**config.mk**
```make
export PLATFORM = asap7
export DESIGN_NAME = ifetch_pc_unit_flat
export DESIGN_NICKNAME = d
export VERILOG_FILES = /design/src/rtl/ifetch_pc_unit_if.sv /design/src/rtl/ifetch_pc_unit.sv /design/src/flat_wrapper.sv
export SDC_FILE = /design/constraint.sdc
export NUM_CORES = 1
export LEC_CHECK = 0
export BUFFER_PORTS_ARGS = -buffer_cell BUFx2_ASAP7_75t_R
export CORE_UTILIZATION = 58
export CORNER = TC
export DETAILED_ROUTE_END_ITERATION = 7
export GPL_TIMING_DRIVEN = 0
export MAX_ROUTING_LAYER = M5
export PLACE_DENSITY = 0.84
export SLEW_MARGIN = 20
export SYNTH_ARGS = -nofsm -noshare
export SYNTH_HDL_FRONTEND = slang
export SYNTH_SLANG_ARGS = --single-unit
```
**constraint.sdc**
```tcl
# times in ps, capacitances in fF
create_clock -name clock -period 640 [get_ports clock]
set_input_delay 128 -clock clock [delete_from_list [all_inputs] [get_ports clock]]
set_output_delay 128 -clock clock [all_outputs]
set_load 1 [all_outputs]
```
**src/rtl/ifetch_pc_unit_if.sv**
```systemverilog
// Fetch-stage bus between the Minisys-1A ID/control logic and ifetch_pc_unit.
// The master drives hazard/redirect controls and the ROM word; the slave owns PC and IF/ID.
`timescale 1ns/1ps
interface ifetch_pc_unit_if;
    logic        PCWrite;
    logic [31:0] IF_instruction;
    logic        IFBranch;
    logic        nBranch;
    logic        J;
    logic        JR;
    logic        IF_Flush;
    logic [31:0] rs;
    logic [31:0] PC;
    logic [31:0] ID_instruction;
    logic [31:0] ID_PC_plus_4;
    logic        ID_pred_taken;
    logic [15:0] branch_count;
    logic [15:0] mispredict_count;

    modport master (
        output PCWrite, IF_instruction, IFBranch, nBranch, J, JR, IF_Flush, rs,
        input  PC, ID_instruction, ID_PC_plus_4, ID_pred_taken, branch_count, mispredict_count
    );

    modport slave (
        input  PCWrite, IF_instruction, IFBranch, nBranch, J, JR, IF_Flush, rs,
        output PC, ID_instruction, ID_PC_plus_4, ID_pred_taken, branch_count, mispredict_count
    );
endinterface

```
**src/rtl/ifetch_pc_unit.sv**
```systemverilog
// Minisys-1A instruction fetch: PC register, IF/ID register, static predict-taken
// for IF-stage branches with fall-through recovery, and J/JR redirects from ID.
`timescale 1ns/1ps
module ifetch_pc_unit #(
    parameter logic [31:0] RESET_PC = 32'h0000_0000,
    parameter logic [31:0] NOP_WORD = 32'h0000_0000
) (
    input  logic             clock,
    input  logic             reset,
    ifetch_pc_unit_if.slave  bus
);

    logic [31:0] pc_q, pc_d;
    logic [31:0] fallback_q, fallback_d;
    logic [31:0] id_instr_q, id_instr_d;
    logic [31:0] id_pc4_q, id_pc4_d;
    logic        id_pred_q, id_pred_d;
    logic [15:0] branch_cnt_q, branch_cnt_d;
    logic [15:0] mispred_cnt_q, mispred_cnt_d;

    logic [31:0] pc4;
    logic [31:0] btarget;
    logic [31:0] jtarget;
    logic        predict_taken;

    always_comb begin
        // NOTE: every signal gets its hold value first so no path leaves it unassigned (no latch).
        pc_d          = pc_q;
        fallback_d    = fallback_q;
        id_instr_d    = id_instr_q;
        id_pc4_d      = id_pc4_q;
        id_pred_d     = id_pred_q;
        branch_cnt_d  = branch_cnt_q;
        mispred_cnt_d = mispred_cnt_q;

        pc4     = pc_q + 32'd4;
        btarget = pc4 + {{14{bus.IF_instruction[15]}}, bus.IF_instruction[15:0], 2'b00};
        jtarget = {id_pc4_q[31:28], id_instr_q[25:0], 2'b00};

        // An IF branch only counts as a live prediction when no older ID redirect overrides it.
        predict_taken = bus.IFBranch && !bus.nBranch && !bus.J && !bus.JR;

        if (bus.PCWrite) begin
            if (bus.nBranch)       pc_d = fallback_q;
            else if (bus.JR)       pc_d = bus.rs;
            else if (bus.J)        pc_d = jtarget;
            else if (bus.IFBranch) pc_d = btarget;
            else                   pc_d = pc4;

            if (predict_taken) fallback_d = pc4;

            if (bus.IF_Flush) begin
                id_instr_d = NOP_WORD;
                id_pc4_d   = 32'd0;
                id_pred_d  = 1'b0;
            end else begin
                id_instr_d = bus.IF_instruction;
                id_pc4_d   = pc4;
                id_pred_d  = bus.IFBranch;
            end

            if (!bus.IF_Flush && bus.IFBranch && branch_cnt_q != 16'hFFFF)
                branch_cnt_d = branch_cnt_q + 16'd1;
            if (bus.nBranch && mispred_cnt_q != 16'hFFFF)
                mispred_cnt_d = mispred_cnt_q + 16'd1;
        end
    end

    // NOTE: state registers use non-blocking assignments so all flops update together at the edge.
    always_ff @(posedge clock) begin
        if (reset) begin
            pc_q          <= RESET_PC;
            fallback_q    <= 32'd0;
            id_instr_q    <= NOP_WORD;
            id_pc4_q      <= 32'd0;
            id_pred_q     <= 1'b0;
            branch_cnt_q  <= 16'd0;
            mispred_cnt_q <= 16'd0;
        end else begin
            pc_q          <= pc_d;
            fallback_q    <= fallback_d;
            id_instr_q    <= id_instr_d;
            id_pc4_q      <= id_pc4_d;
            id_pred_q     <= id_pred_d;
            branch_cnt_q  <= branch_cnt_d;
            mispred_cnt_q <= mispred_cnt_d;
        end
    end

    assign bus.PC               = pc_q;
    assign bus.ID_instruction   = id_instr_q;
    assign bus.ID_PC_plus_4     = id_pc4_q;
    assign bus.ID_pred_taken    = id_pred_q;
    assign bus.branch_count     = branch_cnt_q;
    assign bus.mispredict_count = mispred_cnt_q;

endmodule

```
**src/flat_wrapper.sv**
```systemverilog
// flat-port wrapper written by rule: the top's interface ports become plain ports
module ifetch_pc_unit_flat 
#(
    parameter logic [31:0] RESET_PC = 32'h0000_0000,
    parameter logic [31:0] NOP_WORD = 32'h0000_0000
)
  (clock, reset, bus_PCWrite, bus_IF_instruction, bus_IFBranch, bus_nBranch, bus_J, bus_JR, bus_IF_Flush, bus_rs, bus_PC, bus_ID_instruction, bus_ID_PC_plus_4, bus_ID_pred_taken, bus_branch_count, bus_mispredict_count);
  ifetch_pc_unit_if bus_i ();
  input  logic clock;
  input  logic reset;
  input wire logic [$bits(bus_i.PCWrite)-1:0] bus_PCWrite;
  input wire logic [$bits(bus_i.IF_instruction)-1:0] bus_IF_instruction;
  input wire logic [$bits(bus_i.IFBranch)-1:0] bus_IFBranch;
  input wire logic [$bits(bus_i.nBranch)-1:0] bus_nBranch;
  input wire logic [$bits(bus_i.J)-1:0] bus_J;
  input wire logic [$bits(bus_i.JR)-1:0] bus_JR;
  input wire logic [$bits(bus_i.IF_Flush)-1:0] bus_IF_Flush;
  input wire logic [$bits(bus_i.rs)-1:0] bus_rs;
  output wire logic [$bits(bus_i.PC)-1:0] bus_PC;
  output wire logic [$bits(bus_i.ID_instruction)-1:0] bus_ID_instruction;
  output wire logic [$bits(bus_i.ID_PC_plus_4)-1:0] bus_ID_PC_plus_4;
  output wire logic [$bits(bus_i.ID_pred_taken)-1:0] bus_ID_pred_taken;
  output wire logic [$bits(bus_i.branch_count)-1:0] bus_branch_count;
  output wire logic [$bits(bus_i.mispredict_count)-1:0] bus_mispredict_count;
  assign bus_i.PCWrite = bus_PCWrite;
  assign bus_i.IF_instruction = bus_IF_instruction;
  assign bus_i.IFBranch = bus_IFBranch;
  assign bus_i.nBranch = bus_nBranch;
  assign bus_i.J = bus_J;
  assign bus_i.JR = bus_JR;
  assign bus_i.IF_Flush = bus_IF_Flush;
  assign bus_i.rs = bus_rs;
  assign bus_PC = bus_i.PC;
  assign bus_ID_instruction = bus_i.ID_instruction;
  assign bus_ID_PC_plus_4 = bus_i.ID_PC_plus_4;
  assign bus_ID_pred_taken = bus_i.ID_pred_taken;
  assign bus_branch_count = bus_i.branch_count;
  assign bus_mispredict_count = bus_i.mispredict_count;
  ifetch_pc_unit #(.RESET_PC(RESET_PC), .NOP_WORD(NOP_WORD)) u_core (.clock(clock), .reset(reset), .bus(bus_i));
endmodule
```
**asap7_excerpts/config.mk**
```make
# Excerpt of asap7/config.mk
# The design's config.mk overrides what is set with ?=.
export DONT_USE_CELLS          = *x1p*_ASAP7* *xp*_ASAP7*
export DONT_USE_CELLS          += SDF* ICG*
export MIN_ROUTING_LAYER       ?= M2
export MIN_CLK_ROUTING_LAYER   ?= M4
export MAX_ROUTING_LAYER       ?= M7
```
**asap7_excerpts/tech.lef**
```lef
# Excerpt of asap7/lef/asap7_tech_1x_201209.lef
LAYER M1
  TYPE ROUTING ;
  DIRECTION VERTICAL ;
  PITCH 0.036 ;
  WIDTH 0.018 ;
END M1
LAYER M2
  TYPE ROUTING ;
  DIRECTION HORIZONTAL ;
  WIDTH 0.018 ;
  PITCH 0.045 0.036 ;
END M2
LAYER M3
  TYPE ROUTING ;
  DIRECTION VERTICAL ;
  PITCH 0.036 ;
  WIDTH 0.018 ;
END M3
LAYER M4
  TYPE ROUTING ;
  DIRECTION HORIZONTAL ;
  PITCH 0.048 ;
  WIDTH 0.024 ;
END M4
LAYER M5
  TYPE ROUTING ;
  DIRECTION VERTICAL ;
  PITCH 0.048 ;
  WIDTH 0.024 ;
END M5
LAYER M6
  TYPE ROUTING ;
  DIRECTION HORIZONTAL ;
  PITCH 0.064 ;
  WIDTH 0.032 ;
END M6
LAYER M7
  TYPE ROUTING ;
  DIRECTION VERTICAL ;
  PITCH 0.064 ;
  WIDTH 0.032 ;
  TYPE ROUTING ;
  DIRECTION VERTICAL ;
END M7
# Excerpt of asap7/lef/asap7sc7p5t_28_R_1x_220121a.lef
SITE asap7sc7p5t
  CLASS CORE ;
  SIZE 0.054 BY 0.270 ;
END asap7sc7p5t
```
**asap7_excerpts/setRC.tcl**
```tcl
# Excerpt of asap7/setRC.tcl
# Resistance in kohm and capacitance in fF, per um of wire. Final timing uses extracted values instead.
set_layer_rc -layer M2 -resistance 4.62311E-02 -capacitance 1.84542E-01
set_layer_rc -layer M3 -resistance 3.63251E-02 -capacitance 1.53955E-01
set_layer_rc -layer M4 -resistance 2.03083E-02 -capacitance 1.89434E-01
set_layer_rc -layer M5 -resistance 1.93005E-02 -capacitance 1.71593E-01
set_layer_rc -layer M6 -resistance 1.18619E-02 -capacitance 1.76146E-01
set_layer_rc -layer M7 -resistance 1.25311E-02 -capacitance 1.47030E-01
set_wire_rc -signal -resistance 3.23151E-02 -capacitance 1.73323E-01
set_wire_rc -clock -resistance 5.13971E-02 -capacitance 1.44549E-01
```
**asap7_excerpts/cells.lib**
```liberty
/* An excerpt, not the whole library; the values are those that the flow read. Cells: for some kinds
   of gate, the type with the most total area after synthesis (run 1). Some cells of the worst setup
   path after layout (run 1) are included. Some of that path's arcs have their delay table, with
   only the index points near the path's slews and loads. Of an arc's conditions, only those that
   set its delay on the path are kept. The other tables are samples, cut to their first index
   points. Units and nominal conditions, the same in each file, are given once. Other cells,
   attributes and tables are omitted. */
/* asap7/lib/NLDM/asap7sc7p5t_AO_RVT_TT_nldm_211120.lib.gz */
library (asap7sc7p5t_AO_RVT_TT_nldm_211120) {
  delay_model : table_lookup;
  capacitive_load_unit (1,ff);
  leakage_power_unit : "1pW";
  time_unit : "1ps";
  voltage_unit : "1V";
  input_threshold_pct_fall : 50;
  input_threshold_pct_rise : 50;
  nom_temperature : 25;
  nom_voltage : 0.7;
  output_threshold_pct_fall : 50;
  output_threshold_pct_rise : 50;
  slew_lower_threshold_pct_fall : 10;
  slew_lower_threshold_pct_rise : 10;
  slew_upper_threshold_pct_fall : 90;
  slew_upper_threshold_pct_rise : 90;
  operating_conditions (PVT_0P7V_25C) {
    process : 1;
    temperature : 25;
    voltage : 0.7;
  }
  lu_table_template (delay_template_7x7_x1) {
    variable_1 : input_net_transition;
    variable_2 : total_output_net_capacitance;
  }
  cell (AOI221x1_ASAP7_75t_R) {
    area : 0.20412;
    pin (Y) {
      direction : output;
      function : "(!A1 * !B1 * !C) + (!A1 * !B2 * !C) + (!A2 * !B1 * !C) + (!A2 * !B2 * !C)";
      timing () {
        related_pin : "B2";
        timing_sense : negative_unate;
        timing_type : combinational;
        when : "(A1 * !A2 * B1 * !C)";
        cell_fall (delay_template_7x7_x1) {
          index_1 ("20, 40, 80");
          index_2 ("2.88, 5.76");
          values ( \
            "29.1513, 45.6613", \
            "33.9939, 50.5304", \
            "42.0406, 60.0161" \
          );
        }
      }
    }
    pin (A1) {
      direction : input;
      capacitance : 0.882277;
    }
    pin (A2) {
      direction : input;
      capacitance : 0.835462;
    }
    pin (B1) {
      direction : input;
      capacitance : 0.88196;
    }
    pin (B2) {
      direction : input;
      capacitance : 0.841105;
    }
    pin (C) {
      direction : input;
      capacitance : 0.869254;
    }
  }
}
/* asap7/lib/NLDM/asap7sc7p5t_INVBUF_RVT_TT_nldm_220122.lib.gz */
library (asap7sc7p5t_INVBUF_RVT_TT_nldm_211120) {
  lu_table_template (delay_template_7x7_x1) {
    variable_1 : input_net_transition;
    variable_2 : total_output_net_capacitance;
  }
  cell (BUFx2_ASAP7_75t_R) {
    area : 0.0729;
    pin (Y) {
      direction : output;
      function : "A";
      timing () {
        related_pin : "A";
        timing_sense : positive_unate;
        timing_type : combinational;
        cell_fall (delay_template_7x7_x1) {
          index_1 ("20, 40");
          index_2 ("2.88, 5.76, 11.52");
          values ( \
            "26.8191, 32.0155, 41.7962", \
            "33.4216, 38.7057, 48.4234" \
          );
        }
      }
    }
    pin (A) {
      direction : input;
      capacitance : 0.534279;
    }
  }
}
/* asap7/lib/NLDM/asap7sc7p5t_OA_RVT_TT_nldm_211120.lib.gz */
library (asap7sc7p5t_OA_RVT_TT_nldm_211120) {
  lu_table_template (delay_template_7x7_x1) {
    variable_1 : input_net_transition;
    variable_2 : total_output_net_capacitance;
  }
  cell (OA211x2_ASAP7_75t_R) {
    area : 0.11664;
    leakage_power () {
      value : 158.446;
    }
    pin (Y) {
      direction : output;
      function : "(A1 * B * C) + (A2 * B * C)";
    }
    pin (A1) {
      direction : input;
      capacitance : 0.488092;
    }
    pin (A2) {
      direction : input;
      capacitance : 0.516908;
    }
    pin (B) {
      direction : input;
      capacitance : 0.393812;
    }
    pin (C) {
      direction : input;
      capacitance : 0.404454;
    }
  }
  cell (OA21x2_ASAP7_75t_R) {
    area : 0.10206;
    pin (Y) {
      direction : output;
      function : "(A1 * B) + (A2 * B)";
      timing () {
        related_pin : "A1";
        timing_sense : positive_unate;
        timing_type : combinational;
        cell_fall (delay_template_7x7_x1) {
          index_1 ("20, 40, 80");
          index_2 ("1.44, 2.88, 5.76");
          values ( \
            "27.6404, 31.1131, 36.8611", \
            "32.2388, 35.7356, 41.5246", \
            "39.1001, 42.8197, 48.804" \
          );
        }
      }
    }
    pin (A1) {
      direction : input;
      capacitance : 0.554684;
    }
    pin (A2) {
      direction : input;
      capacitance : 0.584891;
    }
    pin (B) {
      direction : input;
      capacitance : 0.572654;
    }
  }
}
/* asap7/lib/NLDM/asap7sc7p5t_SEQ_RVT_TT_nldm_220123.lib */
library (asap7sc7p5t_SEQ_RVT_TT_nldm_220123) {
  lu_table_template (delay_template_7x7) {
    variable_1 : input_net_transition;
    variable_2 : total_output_net_capacitance;
  }
  power_lut_template (passive_power_template_7x1) {
    variable_1 : input_transition_time;
  }
  cell (DFFHQNx1_ASAP7_75t_R) {
    area : 0.2916;
    leakage_power () {
      value : 229.737;
    }
    pin (QN) {
      direction : output;
      function : "IQN";
      timing () {
        related_pin : "CLK";
        timing_sense : non_unate;
        timing_type : rising_edge;
        cell_fall (delay_template_7x7) {
          index_1 ("10, 20");
          index_2 ("1.44, 2.88, 5.76");
          values ( \
            "52.3665, 60.6831, 73.1098", \
            "55.6394, 63.9543, 76.3841" \
          );
        }
      }
    }
    pin (CLK) {
      direction : input;
      capacitance : 0.474736;
      internal_power () {
        when : "(!D * !QN)";
        fall_power (passive_power_template_7x1) {
          index_1 ("5, 10, 20");
          values ( \
            "0.573837, 0.570405, 0.564506" \
          );
        }
      }
    }
    pin (D) {
      direction : input;
      capacitance : 0.558822;
    }
    ff (IQN,IQNN) {
      clocked_on : "CLK";
      next_state : "!D";
    }
  }
}
/* asap7/lib/NLDM/asap7sc7p5t_SIMPLE_RVT_TT_nldm_211120.lib.gz */
library (asap7sc7p5t_SIMPLE_RVT_TT_nldm_211120) {
  lu_table_template (delay_template_7x7_x1) {
    variable_1 : input_net_transition;
    variable_2 : total_output_net_capacitance;
  }
  cell (AND2x2_ASAP7_75t_R) {
    area : 0.08748;
    leakage_power () {
      value : 149.786;
    }
    pin (Y) {
      direction : output;
      function : "(A * B)";
      timing () {
        related_pin : "B";
        timing_sense : positive_unate;
        timing_type : combinational;
        cell_rise (delay_template_7x7_x1) {
          index_1 ("5, 10, 20");
          index_2 ("1.44, 2.88");
          values ( \
            "19.3874, 22.9997", \
            "21.042, 24.6474", \
            "24.0901, 27.6689" \
          );
        }
      }
    }
    pin (A) {
      direction : input;
      capacitance : 0.483326;
    }
    pin (B) {
      direction : input;
      capacitance : 0.526322;
    }
  }
  cell (FAx1_ASAP7_75t_R) {
    area : 0.20412;
    pin (CON) {
      direction : output;
      function : "(!A * !B) + (!A * !CI) + (!B * !CI)";
      timing () {
        related_pin : "CI";
        timing_sense : negative_unate;
        timing_type : combinational;
        when : "(!A * B)";
        cell_rise (delay_template_7x7_x1) {
          index_1 ("40, 80, 160");
          index_2 ("0.72, 1.44, 2.88");
          values ( \
            "29.4827, 35.5839, 47.0042", \
            "38.4409, 46.6601, 60.2238", \
            "50.8361, 61.5532, 79.7082" \
          );
        }
      }
    }
    pin (SN) {
      direction : output;
      function : "(A * B * !CI) + (A * !B * CI) + (!A * B * CI) + (!A * !B * !CI)";
    }
    pin (A) {
      direction : input;
      capacitance : 1.82696;
    }
    pin (B) {
      direction : input;
      capacitance : 1.99671;
    }
    pin (CI) {
      direction : input;
      capacitance : 1.49446;
    }
  }
  cell (NAND2x1_ASAP7_75t_R) {
    area : 0.08748;
    leakage_power () {
      value : 91.2355;
    }
    pin (Y) {
      direction : output;
      function : "(!A) + (!B)";
    }
    pin (A) {
      direction : input;
      capacitance : 0.990183;
    }
    pin (B) {
      direction : input;
      capacitance : 0.990331;
    }
  }
  cell (XNOR2x2_ASAP7_75t_R) {
    area : 0.16038;
    leakage_power () {
      value : 236.537;
    }
    pin (Y) {
      direction : output;
      function : "(A * B) + (!A * !B)";
      timing () {
        related_pin : "B";
        timing_sense : negative_unate;
        timing_type : combinational;
        when : "!A";
        cell_rise (delay_template_7x7_x1) {
          index_1 ("20, 40");
          index_2 ("1.44, 2.88, 5.76");
          values ( \
            "32.7222, 36.0274, 42.0367", \
            "37.669, 40.9712, 46.978" \
          );
        }
      }
    }
    pin (A) {
      direction : input;
      capacitance : 0.972655;
    }
    pin (B) {
      direction : input;
      capacitance : 0.940348;
    }
  }
}
```
# [The excerpt's cells in the synthesized netlist (run 1)]
[synth_cell_usage] cell_type="DFFHQNx1" count=161 area_um2=46.948
[synth_cell_usage] cell_type="XNOR2x2" count=60 area_um2=9.623
[synth_cell_usage] cell_type="NAND2x1" count=105 area_um2=9.185
[synth_cell_usage] cell_type="OA211x2" count=74 area_um2=8.631
[synth_cell_usage] cell_type="AND2x2" count=93 area_um2=8.136
[synth_cell_usage] cell_type="BUFx2" count=87 area_um2=6.342
[synth_cell_usage] cell_type="OA21x2" count=40 area_um2=4.082
[synth_cell_usage] cell_type="AOI221x1" count=3 area_um2=0.612
[synth_cell_usage] cell_type="FAx1" count=2 area_um2=0.408
[synth_cell_usage] cell_type="other types (33)" count=684 area_um2=64.808
[synth_cell_usage] cell_type="total" count=1309 area_um2=158.776

# [Slew, load and delay along the final worst setup path (run 1)]
# Loads are pin plus wire capacitance. Wire resistance can move a delay away from a plain table lookup.
[layout_path_start] path_kind="reg2reg" launch_clk_at_ps=86.2
[layout_path_arcs] cell_type="DFFHQNx1" arc="CLK to QN" edges="rise to fall" input_wire_delay_ps=0.0 input_slew_ps=18.3 fanout=3 load_cap_fF=2.19 arc_delay_ps=59.3 t_out_ps=145.5
[layout_path_arcs] cell_type="BUFx2" arc="A to Y" edges="fall to fall" input_wire_delay_ps=0.1 input_slew_ps=30.9 fanout=10 load_cap_fF=10.20 arc_delay_ps=42.5 t_out_ps=188.1
[layout_path_arcs] cell_type="XOR2x2" arc="A to Y" edges="fall to fall" input_wire_delay_ps=0.8 input_slew_ps=41.6 fanout=3 load_cap_fF=2.55 arc_delay_ps=40.4 t_out_ps=229.2
[layout_path_arcs] cell_type="INVx1" arc="A to Y" edges="fall to rise" input_wire_delay_ps=0.3 input_slew_ps=16.3 fanout=2 load_cap_fF=3.23 arc_delay_ps=21.0 t_out_ps=250.6
[layout_path_arcs] cell_type="FAx1" arc="B to CON" edges="rise to fall" input_wire_delay_ps=0.1 input_slew_ps=32.5 fanout=3 load_cap_fF=3.02 arc_delay_ps=37.9 t_out_ps=288.7
[layout_path_arcs] cell_type="FAx1" arc="CI to CON" edges="fall to rise" input_wire_delay_ps=0.2 input_slew_ps=51.8 fanout=3 load_cap_fF=2.72 arc_delay_ps=49.5 t_out_ps=338.4
[layout_path_arcs] cell_type="AOI221x1" arc="A2 to Y" edges="rise to fall" input_wire_delay_ps=0.1 input_slew_ps=70.5 fanout=1 load_cap_fF=1.57 arc_delay_ps=34.6 t_out_ps=373.1
[layout_path_arcs] cell_type="OAI22x1" arc="B2 to Y" edges="fall to rise" input_wire_delay_ps=0.2 input_slew_ps=40.4 fanout=3 load_cap_fF=3.63 arc_delay_ps=35.0 t_out_ps=408.3
[layout_path_arcs] cell_type="AOI221x1" arc="B2 to Y" edges="rise to fall" input_wire_delay_ps=0.7 input_slew_ps=47.6 fanout=4 load_cap_fF=3.33 arc_delay_ps=38.0 t_out_ps=447.0
[layout_path_arcs] cell_type="OA21x2" arc="A1 to Y" edges="fall to fall" input_wire_delay_ps=0.3 input_slew_ps=57.5 fanout=3 load_cap_fF=3.69 arc_delay_ps=40.2 t_out_ps=487.5
[layout_path_arcs] cell_type="OA222x2" arc="C2 to Y" edges="fall to fall" input_wire_delay_ps=0.5 input_slew_ps=20.7 fanout=3 load_cap_fF=2.32 arc_delay_ps=38.2 t_out_ps=526.2
[layout_path_arcs] cell_type="AO21x1" arc="A1 to Y" edges="fall to fall" input_wire_delay_ps=0.3 input_slew_ps=17.1 fanout=3 load_cap_fF=3.77 arc_delay_ps=34.4 t_out_ps=560.9
[layout_path_arcs] cell_type="XNOR2x2" arc="B to Y" edges="fall to rise" input_wire_delay_ps=0.4 input_slew_ps=31.2 fanout=1 load_cap_fF=0.59 arc_delay_ps=33.5 t_out_ps=594.8
[layout_path_arcs] cell_type="AND2x2" arc="B to Y" edges="rise to rise" input_wire_delay_ps=0.0 input_slew_ps=9.7 fanout=1 load_cap_fF=1.16 arc_delay_ps=20.2 t_out_ps=615.1
[layout_path_arcs] cell_type="XNOR2x2" arc="B to Y" edges="rise to fall" input_wire_delay_ps=0.1 input_slew_ps=11.4 fanout=1 load_cap_fF=0.57 arc_delay_ps=33.8 t_out_ps=649.0
[layout_path_arcs] cell_type="OA211x2" arc="A2 to Y" edges="fall to fall" input_wire_delay_ps=0.0 input_slew_ps=9.3 fanout=1 load_cap_fF=1.51 arc_delay_ps=32.8 t_out_ps=681.9
[layout_path_arcs] cell_type="OAI21x1" arc="A1 to Y" edges="fall to rise" input_wire_delay_ps=0.2 input_slew_ps=15.7 fanout=1 load_cap_fF=0.70 arc_delay_ps=13.5 t_out_ps=695.6
[layout_path_end] arrival_time_ps=695.7 required_ps=712.1 slack_ps=16.5

==> results of run 1 <==
## logic make-up after synthesis
kind of cell / count (synthesis) / synth area share [%]
flops: 161 / 29.6
fa+ha+maj: 6 / 0.588
simple gates: 448 / 25.6
xor+xnor: 68 / 6.88
compound gates: 360 / 28.0
buf+inv: 266 / 9.28
## layer usage
metal	global-route usage [%]	vias to the layer above	part of all wire, %
M1	-	4957	-
M3	31.3	1248	48
M7	-	-	0
M2	35.0	7168	34
M4	4.07	177	15
M5	3.77	0	3.7
M6	-	0	0
## sequential cells by signal (all words and copies together), names as in the netlist
signal	count
u_core.bus.ID_pred_taken	1
u_core.bus.ID_instruction	32
u_core.bus.ID_PC_plus_4	32
u_core.bus.mispredict_count	16
u_core.fallback_q	32
u_core.bus.PC	32
u_core.bus.branch_count	16
## through the flow
stage	hold slack [ps]	utilization (%)	total power [mW]	area (µm²)	setup slack (ps)
floorplan	54.6	-	0.473	159	75.8
detailed placement	57.4	66.1	0.513	176	24.9
CTS	57.5	68.5	0.799	183	25.1
finish	57.1	68.5	0.803	183	16.5
global placement	56.8	66.1	0.512	176	28.9
global route	58.3	68.5	0.817	183	2.12
## synthesized netlist by cell type, types with 12 or more instances
cell                  instances
AND4x1_ASAP7_75t_R           13
DFFHQNx1_ASAP7_75t_R        161
NAND2x1_ASAP7_75t_R         105
AND3x1_ASAP7_75t_R           48
OR2x2_ASAP7_75t_R            37
AO32x1_ASAP7_75t_R           20
AO22x1_ASAP7_75t_R           54
OR3x1_ASAP7_75t_R            58
AOI211x1_ASAP7_75t_R         12
OA21x2_ASAP7_75t_R           40
OA211x2_ASAP7_75t_R          74
AO21x1_ASAP7_75t_R           62
AND2x2_ASAP7_75t_R           93
AOI21x1_ASAP7_75t_R          15
INVx1_ASAP7_75t_R           168
AOI22x1_ASAP7_75t_R          14
BUFx2_ASAP7_75t_R            87
AO221x1_ASAP7_75t_R          19
OR4x1_ASAP7_75t_R            25
OAI21x1_ASAP7_75t_R          21
XNOR2x2_ASAP7_75t_R          60
NOR2x1_ASAP7_75t_R           49
## final cells by class
type | instances | area, µm² | share of cell area, %
tap | 120 | 3.50 | 1.91
timing repair buffer | 195 | 14.2 | 7.77
multi-input combinational | 882 | 97.1 | 53.1
clock inverter | 13 | 2.35 | 1.28
clock buffer | 19 | 4.01 | 2.19
inverter | 168 | 7.35 | 4.02
sequential | 161 | 46.9 | 25.7
buffer | 98 | 7.39 | 4.04
## path summary, 6_finish.rpt
check                                           startpoint                                  endpoint  cells after the start
setup reg to reg             u_core.bus.PC[2]$_SDFFE_PP0P_            u_core.bus.PC[21]$_SDFFE_PP0P_                     16
setup / recovery             u_core.bus.PC[2]$_SDFFE_PP0P_            u_core.bus.PC[21]$_SDFFE_PP0P_                     16
hold reg to reg   u_core.bus.branch_count[15]$_SDFFE_PP0P_  u_core.bus.branch_count[15]$_SDFFE_PP0P_                      1
hold / removal    u_core.bus.branch_count[15]$_SDFFE_PP0P_  u_core.bus.branch_count[15]$_SDFFE_PP0P_                      1
## where the power goes
part / switching [mW] / total, mW / internal (mW)
clock network: 0.148 / 0.296 / 0.149
logic: 0.0995 / 0.190 / 0.0907
registers: 0.00682 / 0.316 / 0.309
total: 0.254 / 0.803 / 0.549
## critical path, stage by stage, from the launching register on
cell and delay, ps:
DFFHQNx1_ASAP7_75t_R 59, BUFx2_ASAP7_75t_R 42, XOR2x2_ASAP7_75t_R 40, INVx1_ASAP7_75t_R 21, FAx1_ASAP7_75t_R 38, FAx1_ASAP7_75t_R 49, AOI221x1_ASAP7_75t_R 35, OAI22x1_ASAP7_75t_R 35
AOI221x1_ASAP7_75t_R 38, OA21x2_ASAP7_75t_R 40, OA222x2_ASAP7_75t_R 38, AO21x1_ASAP7_75t_R 34, XNOR2x2_ASAP7_75t_R 34, AND2x2_ASAP7_75t_R 20, XNOR2x2_ASAP7_75t_R 34, OA211x2_ASAP7_75t_R 33
OAI21x1_ASAP7_75t_R 14
==> flow_summary.html, run 1 <==
<table>
<tr><th>Metric</th><th>Value</th></tr>
<tr><th colspan="2">Place</th></tr>
<tr><td>Input/output buffers</td><td>between 150 and 200</td></tr>
<tr><td>DPL Wire Length</td><td>between 3000 and 4000 µm</td></tr>
<tr><td>Routability cong.</td><td>between 0.7 and 0.8</td></tr>
<tr><td>Cell count after placement</td><td>1624</td></tr>
<tr><th colspan="2">Detailed routing</th></tr>
<tr><td>Total detailed-routing wirelength</td><td>around 4500 µm</td></tr>
<tr><td>Remaining number of nets flagged by the antenna check after routing</td><td>0</td></tr>
<tr><td>Average detailed-routed wire length per instance</td><td>between 2 and 3 µm</td></tr>
<tr><td>Detailed-router iteration count before antenna repair</td><td>4</td></tr>
<tr><td>DRC violations left</td><td>0</td></tr>
<tr><td>Total number of vias</td><td>between 10000 and 15000</td></tr>
<tr><td>Detailed router's first-iteration violation count</td><td>~450</td></tr>
<tr><td>M2 WL</td><td>1500 µm</td></tr>
<tr><td>M4 wirelength from detailed routing</td><td>~660 µm</td></tr>
<tr><td>Post-detailed-route via-to-cell ratio</td><td>approximately 8.2</td></tr>
<tr><td>M3 layer wire length in the routed design</td><td>~2100 µm</td></tr>
<tr><th colspan="2">Synth</th></tr>
<tr><td>Synth warnings</td><td>1</td></tr>
<tr><td>Area contributors post-synth</td><td>DFFHQNx1_ASAP7_75t_R 30%, XNOR2x2_ASAP7_75t_R 6.1%, NAND2x1_ASAP7_75t_R 5.8%</td></tr>
<tr><td>Share of Yosys cell area claimed by the top area cell type</td><td>between 20% and 30%</td></tr>
<tr><td>Per-instance average area after synthesis</td><td>approximately 0.12 µm²</td></tr>
<tr><td>Post-synthesis instance total</td><td>about 1300</td></tr>
<tr><td>Unique masters post-synth</td><td>42</td></tr>
<tr><td>Post-synth ARST share</td><td>0%</td></tr>
<tr><td>Net count after synthesis</td><td>~1400</td></tr>
<tr><td>Seq/Total Area, Yosys</td><td>around 30%</td></tr>
<tr><td>Post-synth design cell area</td><td>between 150 and 200 µm²</td></tr>
<tr><td>Synth Register Bits</td><td>161</td></tr>
<tr><td>Synth area leader</td><td>DFFHQNx1_ASAP7_75t_R</td></tr>
<tr><td>Dominant register cell in the synthesized netlist</td><td>DFFHQNx1_ASAP7_75t_R</td></tr>
<tr><th colspan="2">Die</th></tr>
<tr><td>Horiz. Die Dim</td><td>about 19 µm</td></tr>
<tr><td>Initial Utilization</td><td>between 50% and 60%</td></tr>
<tr><td>Die height</td><td>between 15 and 20 µm</td></tr>
<tr><td>Placeable Area</td><td>around 270 µm²</td></tr>
<tr><td>Cell Rows</td><td>60</td></tr>
<tr><td>I/O Pins</td><td>201</td></tr>
<tr><td>Total die area</td><td>344 µm²</td></tr>
<tr><th colspan="2">Layout</th></tr>
<tr><td>Fraction of layout instances using a drive strength above 1</td><td>43.2%</td></tr>
<tr><td>Number of fill cells</td><td>approximately 1400</td></tr>
<tr><td>Nets@finish</td><td>approximately 1600</td></tr>
<tr><td>Number of standard cells in the final layout excluding fillers</td><td>between 1500 and 2000</td></tr>
<tr><td>Leading cell type in the layout, fill and taps excluded</td><td>BUFx2_ASAP7_75t_R</td></tr>
<tr><td>Most frequent cells in the layout</td><td>282 x BUFx2_ASAP7_75t_R, 168 x INVx1_ASAP7_75t_R, 161 x DFFHQNx1_ASAP7_75t_R</td></tr>
<tr><td>Inserted Diodes</td><td>0</td></tr>
<tr><td>Signed area change from the synthesized netlist to the final layout</td><td>15.2%</td></tr>
<tr><th colspan="2">CTS</th></tr>
<tr><td>Library cell used as clock root buffer</td><td>BUFx4_ASAP7_75t_R</td></tr>
<tr><td>Htree depth</td><td>4</td></tr>
<tr><td>Max clock buf depth</td><td>2</td></tr>
<tr><td>TritonCTS buffer count</td><td>17</td></tr>
<tr><td>Clock transition at the registers of the reported paths</td><td>20 ps</td></tr>
<tr><td># Post-CTS Setup Buffers</td><td>0</td></tr>
<tr><td>CTS Hold Buffers Added</td><td>0</td></tr>
<tr><td>CTS tree</td><td>done</td></tr>
<tr><td>Resized cells post-CTS</td><td>0</td></tr>
<tr><td>Clock Sinks</td><td>roughly 160</td></tr>
<tr><td>Insertion delay to the later sink of the worst-skew pair</td><td>between 80 and 90 ps</td></tr>
<tr><th colspan="2">Power and ir drop</th></tr>
<tr><td>Worst ir drop on vdd</td><td>2.15 mV</td></tr>
<tr><td>Static Leakage</td><td>between 150 and 200 nW</td></tr>
<tr><td>Pwr dens</td><td>4390 nW/µm²</td></tr>
<tr><th colspan="2">Setup path</th></tr>
<tr><td>Endpoint arrival time on the critical path</td><td>696 ps</td></tr>
<tr><td>Worst endpoint required time</td><td>~710 ps</td></tr>
<tr><td>Category of the worst setup path capture point</td><td>flop</td></tr>
<tr><td>Worst-case register-to-register setup slack</td><td>about 16 ps</td></tr>
<tr><td>Maximum fanout encountered on the critical timing path</td><td>10</td></tr>
<tr><td>Startpoint type of the worst setup path</td><td>flop</td></tr>
<tr><td>Critical Setup Path Class</td><td>flop to flop</td></tr>
<tr><th colspan="2">Worst hold path</th></tr>
<tr><td>Kind of path behind the tightest hold check</td><td>flop to flop</td></tr>
<tr><th colspan="2">STA</th></tr>
<tr><td>Hold violation count in the final report</td><td>0</td></tr>
<tr><td>Minimum clock period after layout</td><td>624 ps</td></tr>
<tr><td>Worst Skew</td><td>6.96 ps</td></tr>
<tr><td>RSZ-0062 raised after global routing</td><td>no</td></tr>
<tr><td>Setup TNS</td><td>0 ps</td></tr>
<tr><td>Max-slew violation count</td><td>0</td></tr>
<tr><td>Maximum clock frequency</td><td>approximately 1600 MHz</td></tr>
<tr><td>Final Cycle Share</td><td>97.4%</td></tr>
<tr><td>Final setup violation count</td><td>0</td></tr>
<tr><td>Rel. slew slack</td><td>~73%</td></tr>
<tr><td>Slew at the pin closest to its max-slew limit</td><td>86.3 ps</td></tr>
<tr><th colspan="2">Global route</th></tr>
<tr><td>GRT Total Usage</td><td>between 10% and 20%</td></tr>
<tr><td>Wire length of the first global-routing pass</td><td>between 6000 and 7000 µm</td></tr>
<tr><td>Remaining global-route overflow</td><td>0</td></tr>
<tr><td>Vias in the first global route</td><td>12200</td></tr>
<tr><td>Maximum number of pins on one net before global-route repair</td><td>19</td></tr>
<tr><th colspan="2">Status</th></tr>
<tr><td>Status</td><td>finished clean</td></tr>
<tr><th colspan="2">Job</th></tr>
<tr><td>Max capacitance violation total</td><td>0</td></tr>
</table>
(Power assumes the default switching activity.)
==> inputs of run 2 (changes only) <==
BUFFER_PORTS_ARGS = -buffer_cell BUFx3_ASAP7_75t_R   (was -buffer_cell BUFx2_ASAP7_75t_R)
SETUP_SLACK_MARGIN = 2.0   (was default)
clock period = 680 ps   (was 640 ps; I/O delays follow)
==> flow_summary.html, run 2 (synthesized netlist as in run 1, its figures left out) <==
<table>
<tr><th>Metric</th><th>Value</th></tr>
<tr><th colspan="2">Place</th></tr>
<tr><td>Input/output buffers</td><td>195 (unchanged)</td></tr>
<tr><td>Cell count after placement</td><td>1624 (unchanged)</td></tr>
<tr><td>Routability cong.</td><td>0.728 (+0.14%)</td></tr>
<tr><td>DPL Wire Length</td><td>3400 µm (+0.31%)</td></tr>
<tr><th colspan="2">Detailed routing</th></tr>
<tr><td>Post-detailed-route via-to-cell ratio</td><td>8.17 (-0.19%)</td></tr>
<tr><td>M3 layer wire length in the routed design</td><td>2110 µm (-1.4%)</td></tr>
<tr><td>Average detailed-routed wire length per instance</td><td>2.71 µm (+0.49%)</td></tr>
<tr><td>Detailed router's first-iteration violation count</td><td>424 (-4.7%)</td></tr>
<tr><td>DRC violations left</td><td>0 (unchanged)</td></tr>
<tr><td>Detailed-router iteration count before antenna repair</td><td>6 (+2)</td></tr>
<tr><td>Total detailed-routing wirelength</td><td>4490 µm (+0.49%)</td></tr>
<tr><td>M2 WL</td><td>1520 µm (+1.1%)</td></tr>
<tr><td>Total number of vias</td><td>13500 (-0.19%)</td></tr>
<tr><td>Remaining number of nets flagged by the antenna check after routing</td><td>0 (unchanged)</td></tr>
<tr><td>M4 wirelength from detailed routing</td><td>677 µm (+2.6%)</td></tr>
<tr><th colspan="2">STA</th></tr>
<tr><td>Maximum clock frequency</td><td>1600 MHz (-0.36%)</td></tr>
<tr><td>Max-slew violation count</td><td>0 (unchanged)</td></tr>
<tr><td>Rel. slew slack</td><td>71.5% (-1.5 points)</td></tr>
<tr><td>Minimum clock period after layout</td><td>626 ps (+2.25 ps)</td></tr>
<tr><td>Hold violation count in the final report</td><td>0 (unchanged)</td></tr>
<tr><td>Slew at the pin closest to its max-slew limit</td><td>91.2 ps (+4.92 ps)</td></tr>
<tr><td>Worst Skew</td><td>7.43 ps (+0.471 ps)</td></tr>
<tr><td>Final Cycle Share</td><td>92.0% (-5.4 points)</td></tr>
<tr><td>Final setup violation count</td><td>0 (unchanged)</td></tr>
<tr><td>RSZ-0062 raised after global routing</td><td>no</td></tr>
<tr><td>Setup TNS</td><td>0 ps (unchanged)</td></tr>
<tr><td>Final hold slack</td><td>57.0 ps (-0.183 ps)</td></tr>
<tr><th colspan="2">CTS</th></tr>
<tr><td>Insertion delay to the later sink of the worst-skew pair</td><td>88 ps (about the same)</td></tr>
<tr><td>Htree depth</td><td>4 (unchanged)</td></tr>
<tr><td>CTS Hold Buffers Added</td><td>0 (unchanged)</td></tr>
<tr><td>Max clock buf depth</td><td>2 (unchanged)</td></tr>
<tr><td>CTS tree</td><td>done</td></tr>
<tr><td>Clock transition at the registers of the reported paths</td><td>23 ps (+4 ps)</td></tr>
<tr><td>Library cell used as clock root buffer</td><td>BUFx4_ASAP7_75t_R</td></tr>
<tr><td>Resized cells post-CTS</td><td>0 (unchanged)</td></tr>
<tr><td># Post-CTS Setup Buffers</td><td>0 (unchanged)</td></tr>
<tr><td>TritonCTS buffer count</td><td>17 (unchanged)</td></tr>
<tr><td>Clock Sinks</td><td>161 (unchanged)</td></tr>
<tr><th colspan="2">Setup path</th></tr>
<tr><td>Startpoint type of the worst setup path</td><td>flop</td></tr>
<tr><td>Category of the worst setup path capture point</td><td>flop</td></tr>
<tr><td>Reg-to-reg startpoint</td><td>u_core.bus.PC[2]$_SDFFE_PP0P_</td></tr>
<tr><td>Slowest library cell on the worst path</td><td>DFFHQNx1_ASAP7_75t_R</td></tr>
<tr><td>Maximum fanout encountered on the critical timing path</td><td>10 (unchanged)</td></tr>
<tr><td>Cell depth of the worst flop-to-flop path</td><td>16 (unchanged)</td></tr>
<tr><td>Largest stage delay, worst path</td><td>60 ps (about the same)</td></tr>
<tr><td>Worst-case register-to-register setup slack</td><td>54 ps (+38 ps)</td></tr>
<tr><td>Worst path bufs/invs</td><td>2 (unchanged)</td></tr>
<tr><td>Critical Setup Path Class</td><td>flop to flop</td></tr>
<tr><td>Worst endpoint required time</td><td>751 ps (+39 ps)</td></tr>
<tr><td>FF-to-FF End</td><td>u_core.bus.PC[21]$_SDFFE_PP0P_</td></tr>
<tr><td>Endpoint arrival time on the critical path</td><td>697 ps (about the same)</td></tr>
<tr><td>Cell class contributing the biggest share of worst-path delay</td><td>compound AO/OA/AOI/OAI gates</td></tr>
<tr><td>Series of cell instances along the critical path</td><td>BUFx2, XOR2x2, INVx1, FAx1, FAx1, AOI221x1, OAI22x1, AOI221x1, OA21x2, OA222x2, AO21x1, XNOR2x2, AND2x2, XNOR2x2, OA211x2, OAI21x1</td></tr>
<tr><th colspan="2">Layout</th></tr>
<tr><td>Signed area change from the synthesized netlist to the final layout</td><td>17.8%</td></tr>
<tr><td>Nets@finish</td><td>1597 (unchanged)</td></tr>
<tr><td>Number of standard cells in the final layout excluding fillers</td><td>1656 (unchanged)</td></tr>
<tr><td>Inserted Diodes</td><td>0 (unchanged)</td></tr>
<tr><td>Sequential Area</td><td>46.9 µm² (unchanged)</td></tr>
<tr><td>Combined area of the multi-input logic cells</td><td>97.1 µm² (unchanged)</td></tr>
<tr><td>Number of fill cells</td><td>1390 (-2.7%)</td></tr>
<tr><td>Leading cell type in the layout, fill and taps excluded</td><td>BUFx3_ASAP7_75t_R</td></tr>
<tr><td>Fraction of layout instances using a drive strength above 1</td><td>43.2% (unchanged)</td></tr>
<tr><td>Most frequent cells in the layout</td><td>204 x BUFx3_ASAP7_75t_R, 168 x INVx1_ASAP7_75t_R, 161 x DFFHQNx1_ASAP7_75t_R</td></tr>
<tr><th colspan="2">Worst hold path</th></tr>
<tr><td>Min-Delay Startpoint</td><td>u_core.bus.branch_count[15]$_SDFFE_PP0P_</td></tr>
<tr><td>Capture endpoint of the worst hold path</td><td>u_core.bus.branch_count[15]$_SDFFE_PP0P_</td></tr>
<tr><td>Hold path cells</td><td>1 (unchanged)</td></tr>
<tr><td>Kind of path behind the tightest hold check</td><td>flop to flop</td></tr>
<tr><th colspan="2">Power and ir drop</th></tr>
<tr><td>Static Leakage</td><td>176 nW (+7.2%)</td></tr>
<tr><td>Pwr dens</td><td>4320 nW/µm² (-1.7%)</td></tr>
<tr><td>Worst ir drop on vdd</td><td>2.48 mV (+15%)</td></tr>
<tr><th colspan="2">Job</th></tr>
<tr><td>Max capacitance violation total</td><td>0 (unchanged)</td></tr>
<tr><th colspan="2">Die</th></tr>
<tr><td>Initial Utilization</td><td>59.5% (unchanged)</td></tr>
<tr><td>Cell Rows</td><td>60 (unchanged)</td></tr>
<tr><td>I/O Pins</td><td>201 (unchanged)</td></tr>
<tr><td>Die height</td><td>18.5 µm (unchanged)</td></tr>
<tr><td>Horiz. Die Dim</td><td>18.5 µm (unchanged)</td></tr>
<tr><td>Placeable Area</td><td>267 µm² (unchanged)</td></tr>
<tr><td>Total die area</td><td>344 µm² (unchanged)</td></tr>
<tr><th colspan="2">Global route</th></tr>
<tr><td>Maximum number of pins on one net before global-route repair</td><td>18 (-1)</td></tr>
<tr><td>Remaining global-route overflow</td><td>0 (unchanged)</td></tr>
<tr><td>Vias in the first global route</td><td>12200 (-0.049%)</td></tr>
<tr><td>Wire length of the first global-routing pass</td><td>6640 µm (+0.48%)</td></tr>
<tr><td>GRT Total Usage</td><td>20.0% (+0.18 points)</td></tr>
<tr><th colspan="2">Status</th></tr>
<tr><td>Status</td><td>finished clean</td></tr>
</table>
run 2: cell types whose count changed in the layout (fill, tap and decap cells not counted), sizes merged:
cell     delta
INV         -5
BUF         +4
CKINVDC     +1
run 2: report_power, final:
group	leakage (nW)	switching (mW)	internal [mW]
sequential	35.6	0.00646	0.291
clock	10.4	0.136	0.189
combinational	130	0.0937	0.0903
total	176	0.237	0.570
run 2: worst max-delay path by stage:
stage / from / endpoint / slack (ps) / cells after the start
2_1_floorplan: u_core.bus.PC[2]$_SDFFE_PP0P_ / u_core.bus.PC[21]$_SDFFE_PP0P_ / 116 / 16
3_3_place_gp: bus_IF_instruction[0] / u_core.bus.PC[21]$_SDFFE_PP0P_ / 63 / 15
3_5_place_dp: bus_IF_instruction[0] / u_core.bus.PC[21]$_SDFFE_PP0P_ / 64 / 15
4_1_cts: u_core.bus.PC[2]$_SDFFE_PP0P_ / u_core.bus.PC[21]$_SDFFE_PP0P_ / 63 / 16
5_1_grt: u_core.bus.PC[2]$_SDFFE_PP0P_ / u_core.bus.PC[21]$_SDFFE_PP0P_ / 42 / 16
6_report: u_core.bus.PC[2]$_SDFFE_PP0P_ / u_core.bus.PC[21]$_SDFFE_PP0P_ / 54 / 16
run 2: final cells by class:
class	instances	share of cell area [%]
buffer	98	3.95
tap	120	1.87
multi-input combinational	882	51.9
clock buffer	23	3.01
inverter	168	3.93
timing repair buffer	195	9.12
sequential	161	25.1
clock inverter	9	1.11
run 2: stage by stage:
step / utilization, % / area (µm²) / total power [mW] / setup WS [ps]
5_1_grt: 70.1 / 187 / 0.819 / 42.1
3_5_place_dp: 67.2 / 179 / 0.488 / 63.9
4_1_cts: 70.1 / 187 / 0.804 / 62.7
2_1_floorplan: - / 159 / 0.445 / 116
3_3_place_gp: 67.2 / 179 / 0.487 / 63.4
6_report: 70.1 / 187 / 0.807 / 54.2
run 2: worst reg2reg max path: cells and delay by family (launching register included):
kind            cells  stage delay [ps]
compound gates      8              269
xor+xnor            3              110
fa+ha+maj           2               87
buf+inv             2               63
flops               1               60
simple gates        1               20
run 2: layer usage:
metal,global-route usage (%),part of all wire [%],vias up
M4,5.15,15,184
M3,30.8,47,1243
M7,-,0,-
M1,-,-,4957
M5,3.92,4.0,0
M2,35.2,34,7140
M6,-,0,0
==> inputs of run 3 (changes only) <==
ABC_AREA = 1   (was default)
CORE_UTILIZATION = 59   (was 58)
==> flow_summary.html, run 3 <==
<table>
<tr><th>Metric</th><th>Value</th></tr>
<tr><th colspan="2">Status</th></tr>
<tr><td>Status</td><td>finished clean</td></tr>
<tr><th colspan="2">Global route</th></tr>
<tr><td>Wire length of the first global-routing pass</td><td>6900 µm (+3.9%)</td></tr>
<tr><td>Remaining global-route overflow</td><td>0 (unchanged)</td></tr>
<tr><td>Vias in the first global route</td><td>12800 (+5.3%)</td></tr>
<tr><td>Maximum number of pins on one net before global-route repair</td><td>17 (-1)</td></tr>
<tr><td>GRT Total Usage</td><td>20.1% (+0.097 points)</td></tr>
<tr><th colspan="2">Power and ir drop</th></tr>
<tr><td>Pwr dens</td><td>4000 nW/µm² (-7.2%)</td></tr>
<tr><td>Static Leakage</td><td>177 nW (+1.1%)</td></tr>
<tr><td>Worst ir drop on vdd</td><td>2.30 mV (-7.4%)</td></tr>
<tr><td>Design Power</td><td>0.789 mW (-2.3%)</td></tr>
<tr><th colspan="2">Layout</th></tr>
<tr><td>Inserted Diodes</td><td>0 (unchanged)</td></tr>
<tr><td>Signed area change from the synthesized netlist to the final layout</td><td>16.1%</td></tr>
<tr><td>Most frequent cells in the layout</td><td>268 x INVx1_ASAP7_75t_R, 197 x BUFx3_ASAP7_75t_R, 161 x DFFHQNx1_ASAP7_75t_R</td></tr>
<tr><td>Number of fill cells</td><td>1501 (+8.0%)</td></tr>
<tr><td>Number of standard cells in the final layout excluding fillers</td><td>1844 (+11%)</td></tr>
<tr><td>Nets@finish</td><td>1782 (+12%)</td></tr>
<tr><td>Fraction of layout instances using a drive strength above 1</td><td>32.0% (-11 points)</td></tr>
<tr><td>Final core utilization</td><td>69.6% (-0.50 points)</td></tr>
<tr><td>Leading cell type in the layout, fill and taps excluded</td><td>INVx1_ASAP7_75t_R</td></tr>
<tr><th colspan="2">Die</th></tr>
<tr><td>Cell Rows</td><td>62 (+3.3%)</td></tr>
<tr><td>Placeable Area</td><td>283 µm² (+6.0%)</td></tr>
<tr><td>I/O Pins</td><td>201 (unchanged)</td></tr>
<tr><td>Initial Utilization</td><td>59.9% (+0.44 points)</td></tr>
<tr><td>Total die area</td><td>359 µm² (+4.5%)</td></tr>
<tr><td>Horiz. Die Dim</td><td>19.0 µm (+2.2%)</td></tr>
<tr><td>Die height</td><td>19.0 µm (+2.2%)</td></tr>
<tr><th colspan="2">Detailed routing</th></tr>
<tr><td>Detailed-router iteration count before antenna repair</td><td>6 (unchanged)</td></tr>
<tr><td>Total detailed-routing wirelength</td><td>4610 µm (+2.7%)</td></tr>
<tr><td>Remaining number of nets flagged by the antenna check after routing</td><td>0 (unchanged)</td></tr>
<tr><td>Average detailed-routed wire length per instance</td><td>2.50 µm (-7.7%)</td></tr>
<tr><td>Post-detailed-route via-to-cell ratio</td><td>7.54 (-7.7%)</td></tr>
<tr><td>DRC violations left</td><td>0 (unchanged)</td></tr>
<tr><td>Detailed router's first-iteration violation count</td><td>285 (-33%)</td></tr>
<tr><td>Total number of vias</td><td>13900 (+2.8%)</td></tr>
<tr><th colspan="2">STA</th></tr>
<tr><td>Rel. slew slack</td><td>61.7% (-9.8 points)</td></tr>
<tr><td>Final setup margin</td><td>138 ps (+83.7 ps)</td></tr>
<tr><td>Minimum clock period after layout</td><td>542 ps (-83.7 ps)</td></tr>
<tr><td>Maximum clock frequency</td><td>1840 MHz (+15%)</td></tr>
<tr><td>Final Cycle Share</td><td>79.7% (-12 points)</td></tr>
<tr><td>Hold violation count in the final report</td><td>0 (unchanged)</td></tr>
<tr><td>Worst Skew</td><td>6.98 ps (-0.443 ps)</td></tr>
<tr><td>Max-slew violation count</td><td>0 (unchanged)</td></tr>
<tr><td>Slew at the pin closest to its max-slew limit</td><td>123 ps (+31.3 ps)</td></tr>
<tr><td>Final setup violation count</td><td>0 (unchanged)</td></tr>
<tr><td>Setup TNS</td><td>0 ps (unchanged)</td></tr>
<tr><td>RSZ-0062 raised after global routing</td><td>no</td></tr>
<tr><th colspan="2">Setup path</th></tr>
<tr><td>Category of the worst setup path capture point</td><td>flop</td></tr>
<tr><td>Reg-to-reg startpoint</td><td>u_core.bus.PC[9]$_SDFFE_PP0P_</td></tr>
<tr><td>Start point of the critical path</td><td>u_core.bus.PC[9]$_SDFFE_PP0P_</td></tr>
<tr><td>Startpoint type of the worst setup path</td><td>flop</td></tr>
<tr><td>Critical Setup Path Class</td><td>flop to flop</td></tr>
<tr><td>Worst endpoint required time</td><td>751 ps (about the same)</td></tr>
<tr><td>Maximum fanout encountered on the critical timing path</td><td>6 (-4)</td></tr>
<tr><td>Endpoint arrival time on the critical path</td><td>613 ps (-83 ps)</td></tr>
<tr><th colspan="2">CTS</th></tr>
<tr><td>Max clock buf depth</td><td>2 (unchanged)</td></tr>
<tr><td>CTS Hold Buffers Added</td><td>0 (unchanged)</td></tr>
<tr><td>Clock Sinks</td><td>161 (unchanged)</td></tr>
<tr><td>Resized cells post-CTS</td><td>0 (unchanged)</td></tr>
<tr><td>CTS tree</td><td>done</td></tr>
<tr><td>Htree depth</td><td>4 (unchanged)</td></tr>
<tr><td>TritonCTS buffer count</td><td>17 (unchanged)</td></tr>
<tr><td>Clock transition at the registers of the reported paths</td><td>17 ps (-6 ps)</td></tr>
<tr><td>Insertion delay to the later sink of the worst-skew pair</td><td>89 ps (about the same)</td></tr>
<tr><td>Library cell used as clock root buffer</td><td>BUFx4_ASAP7_75t_R</td></tr>
<tr><td># Post-CTS Setup Buffers</td><td>0 (unchanged)</td></tr>
<tr><th colspan="2">Synth</th></tr>
<tr><td>Seq/Total Area, Yosys</td><td>27.7% (-1.9 points)</td></tr>
<tr><td>Dominant register cell in the synthesized netlist</td><td>DFFHQNx1_ASAP7_75t_R</td></tr>
<tr><td>Synth warnings</td><td>1 (unchanged)</td></tr>
<tr><td>Post-synth ARST share</td><td>0% (unchanged)</td></tr>
<tr><td>Area contributors post-synth</td><td>DFFHQNx1_ASAP7_75t_R 28%, AOI21x1_ASAP7_75t_R 8.4%, NAND2x1_ASAP7_75t_R 8.2%</td></tr>
<tr><td>Share of Yosys cell area claimed by the top area cell type</td><td>27.7% (-1.9 points)</td></tr>
<tr><td>Dominant combinational cell family by area after synthesis</td><td>compound AO/OA/AOI/OAI gates</td></tr>
<tr><td>Post-synth design cell area</td><td>170 µm² (+6.8%)</td></tr>
<tr><td>Net count after synthesis</td><td>1567 (+13%)</td></tr>
<tr><td>Unique masters post-synth</td><td>37 (-12%)</td></tr>
<tr><td>Adder-Cell Fraction of Synth Area</td><td>0.550% (-0.038 points)</td></tr>
<tr><td>Post-synthesis instance total</td><td>1493 (+14%)</td></tr>
<tr><td>Simple-gate share of the synthesized area</td><td>24.2% (-1.4 points)</td></tr>
<tr><td>Per-instance average area after synthesis</td><td>0.114 µm² (-6.3%)</td></tr>
<tr><td>Top cells by instance count after synthesis</td><td>268 x INVx1_ASAP7_75t_R, 161 x DFFHQNx1_ASAP7_75t_R, 159 x NAND2x1_ASAP7_75t_R, 128 x AO21x1_ASAP7_75t_R, 122 x AOI21x1_ASAP7_75t_R</td></tr>
<tr><td>Xor/xnor share of the synthesized area</td><td>6.34% (-0.54 points)</td></tr>
<tr><td>Dominant cell by count in the synthesized netlist</td><td>INVx1_ASAP7_75t_R</td></tr>
<tr><td>Compound-gate portion of the synthesized area</td><td>30.9% (+2.9 points)</td></tr>
<tr><td>Synth area leader</td><td>DFFHQNx1_ASAP7_75t_R</td></tr>
<tr><td>Synth Register Bits</td><td>161 (unchanged)</td></tr>
<tr><th colspan="2">Worst hold path</th></tr>
<tr><td>Kind of path behind the tightest hold check</td><td>flop to flop</td></tr>
<tr><td>Min-Delay Startpoint</td><td>u_core.bus.branch_count[14]$_SDFFE_PP0P_</td></tr>
<tr><th colspan="2">Job</th></tr>
<tr><td>Max capacitance violation total</td><td>0 (unchanged)</td></tr>
<tr><th colspan="2">Place</th></tr>
<tr><td>Cell count after placement</td><td>1813 (+12%)</td></tr>
<tr><td>Input/output buffers</td><td>196 (+0.51%)</td></tr>
<tr><td>Post-placement worst setup slack</td><td>153 ps (+89.0 ps)</td></tr>
<tr><td>DPL Wire Length</td><td>3690 µm (+8.5%)</td></tr>
<tr><td>Routability cong.</td><td>0.736 (+1.1%)</td></tr>
</table>
-- run 3: logic make-up (layout without fill, tap and decap cells) --
group,count (synthesis),after routing
AO/OA/AOI/OAI,475,475
AND/OR/NAND/NOR,437,437
XOR/XNOR,67,67
adder cells (fa/ha/maj),6,6
buffers and inverters,347,574
flip-flops,161,161
-- run 3: final cells by class --
type / count / area, µm² / area share (%)
Multi-Input combinational cell: 985 / 105 / 53.4
Sequential cell: 161 / 46.9 / 23.8
Timing Repair Buffer: 196 / 17.1 / 8.71
Inverter: 272 / 12.0 / 6.08
Buffer: 75 / 5.58 / 2.84
Clock buffer: 25 / 5.57 / 2.83
Tap cell: 124 / 3.62 / 1.84
Clock inverter: 6 / 0.977 / 0.496
-- run 3: worst paths after layout --
check,end,slack (ps),cells past startpoint
max reg2reg,u_core.bus.PC[30]$_SDFFE_PP0P_,138,18
max,u_core.bus.PC[30]$_SDFFE_PP0P_,138,18
min reg2reg,u_core.bus.branch_count[14]$_SDFFE_PP0P_,53,1
min,u_core.bus.branch_count[14]$_SDFFE_PP0P_,53,1
-- run 3: critical path: stages, from the launching register on --
cell	delay (ps)
DFFHQNx1_ASAP7_75t_R	79
NOR2x1_ASAP7_75t_R	47
NAND2x1_ASAP7_75t_R	32
NOR2x2_ASAP7_75t_R	29
NAND2x2_ASAP7_75t_R	31
NOR2x1_ASAP7_75t_R	35
NAND2x1_ASAP7_75t_R	33
NAND2x1_ASAP7_75t_R	32
XOR2x2_ASAP7_75t_R	49
NOR2x1_ASAP7_75t_R	16
NAND2x1_ASAP7_75t_R	19
NOR2x1_ASAP7_75t_R	18
NAND2x1_ASAP7_75t_R	19
NAND2x1_ASAP7_75t_R	16
NOR2x1_ASAP7_75t_R	14
AOI21x1_ASAP7_75t_R	11
AOI21x1_ASAP7_75t_R	15
OAI21x1_ASAP7_75t_R	13
AOI21x1_ASAP7_75t_R	13
-- run 3: per-layer routing --
layer,global-route usage [%],up-vias,routed length (µm),part of all wire [%]
M5,4.07,0,177,3.8
M4,4.77,179,664,14
M1,-,5247,-,-
M3,31.8,1099,2220,48
M7,-,-,0,0
M6,-,0,0,0
M2,34.4,7382,1540,33
-- run 3: stage by stage --
step	hold slack [ps]	instance area, µm²
after floorplan	50.6	170
after global placement	51.9	190
after detailed placement	53.3	190
after CTS	53.3	197
after global routing	54.6	197
final	52.9	197
-- run 3: report_power, final --
| part | internal (mW) | leakage [nW] | switching [mW] |
|---|---|---|---|
| Clock | 0.177 | 9.14 | 0.116 |
| Sequential | 0.292 | 35.6 | 0.00744 |
| Combinational | 0.0853 | 133 | 0.111 |
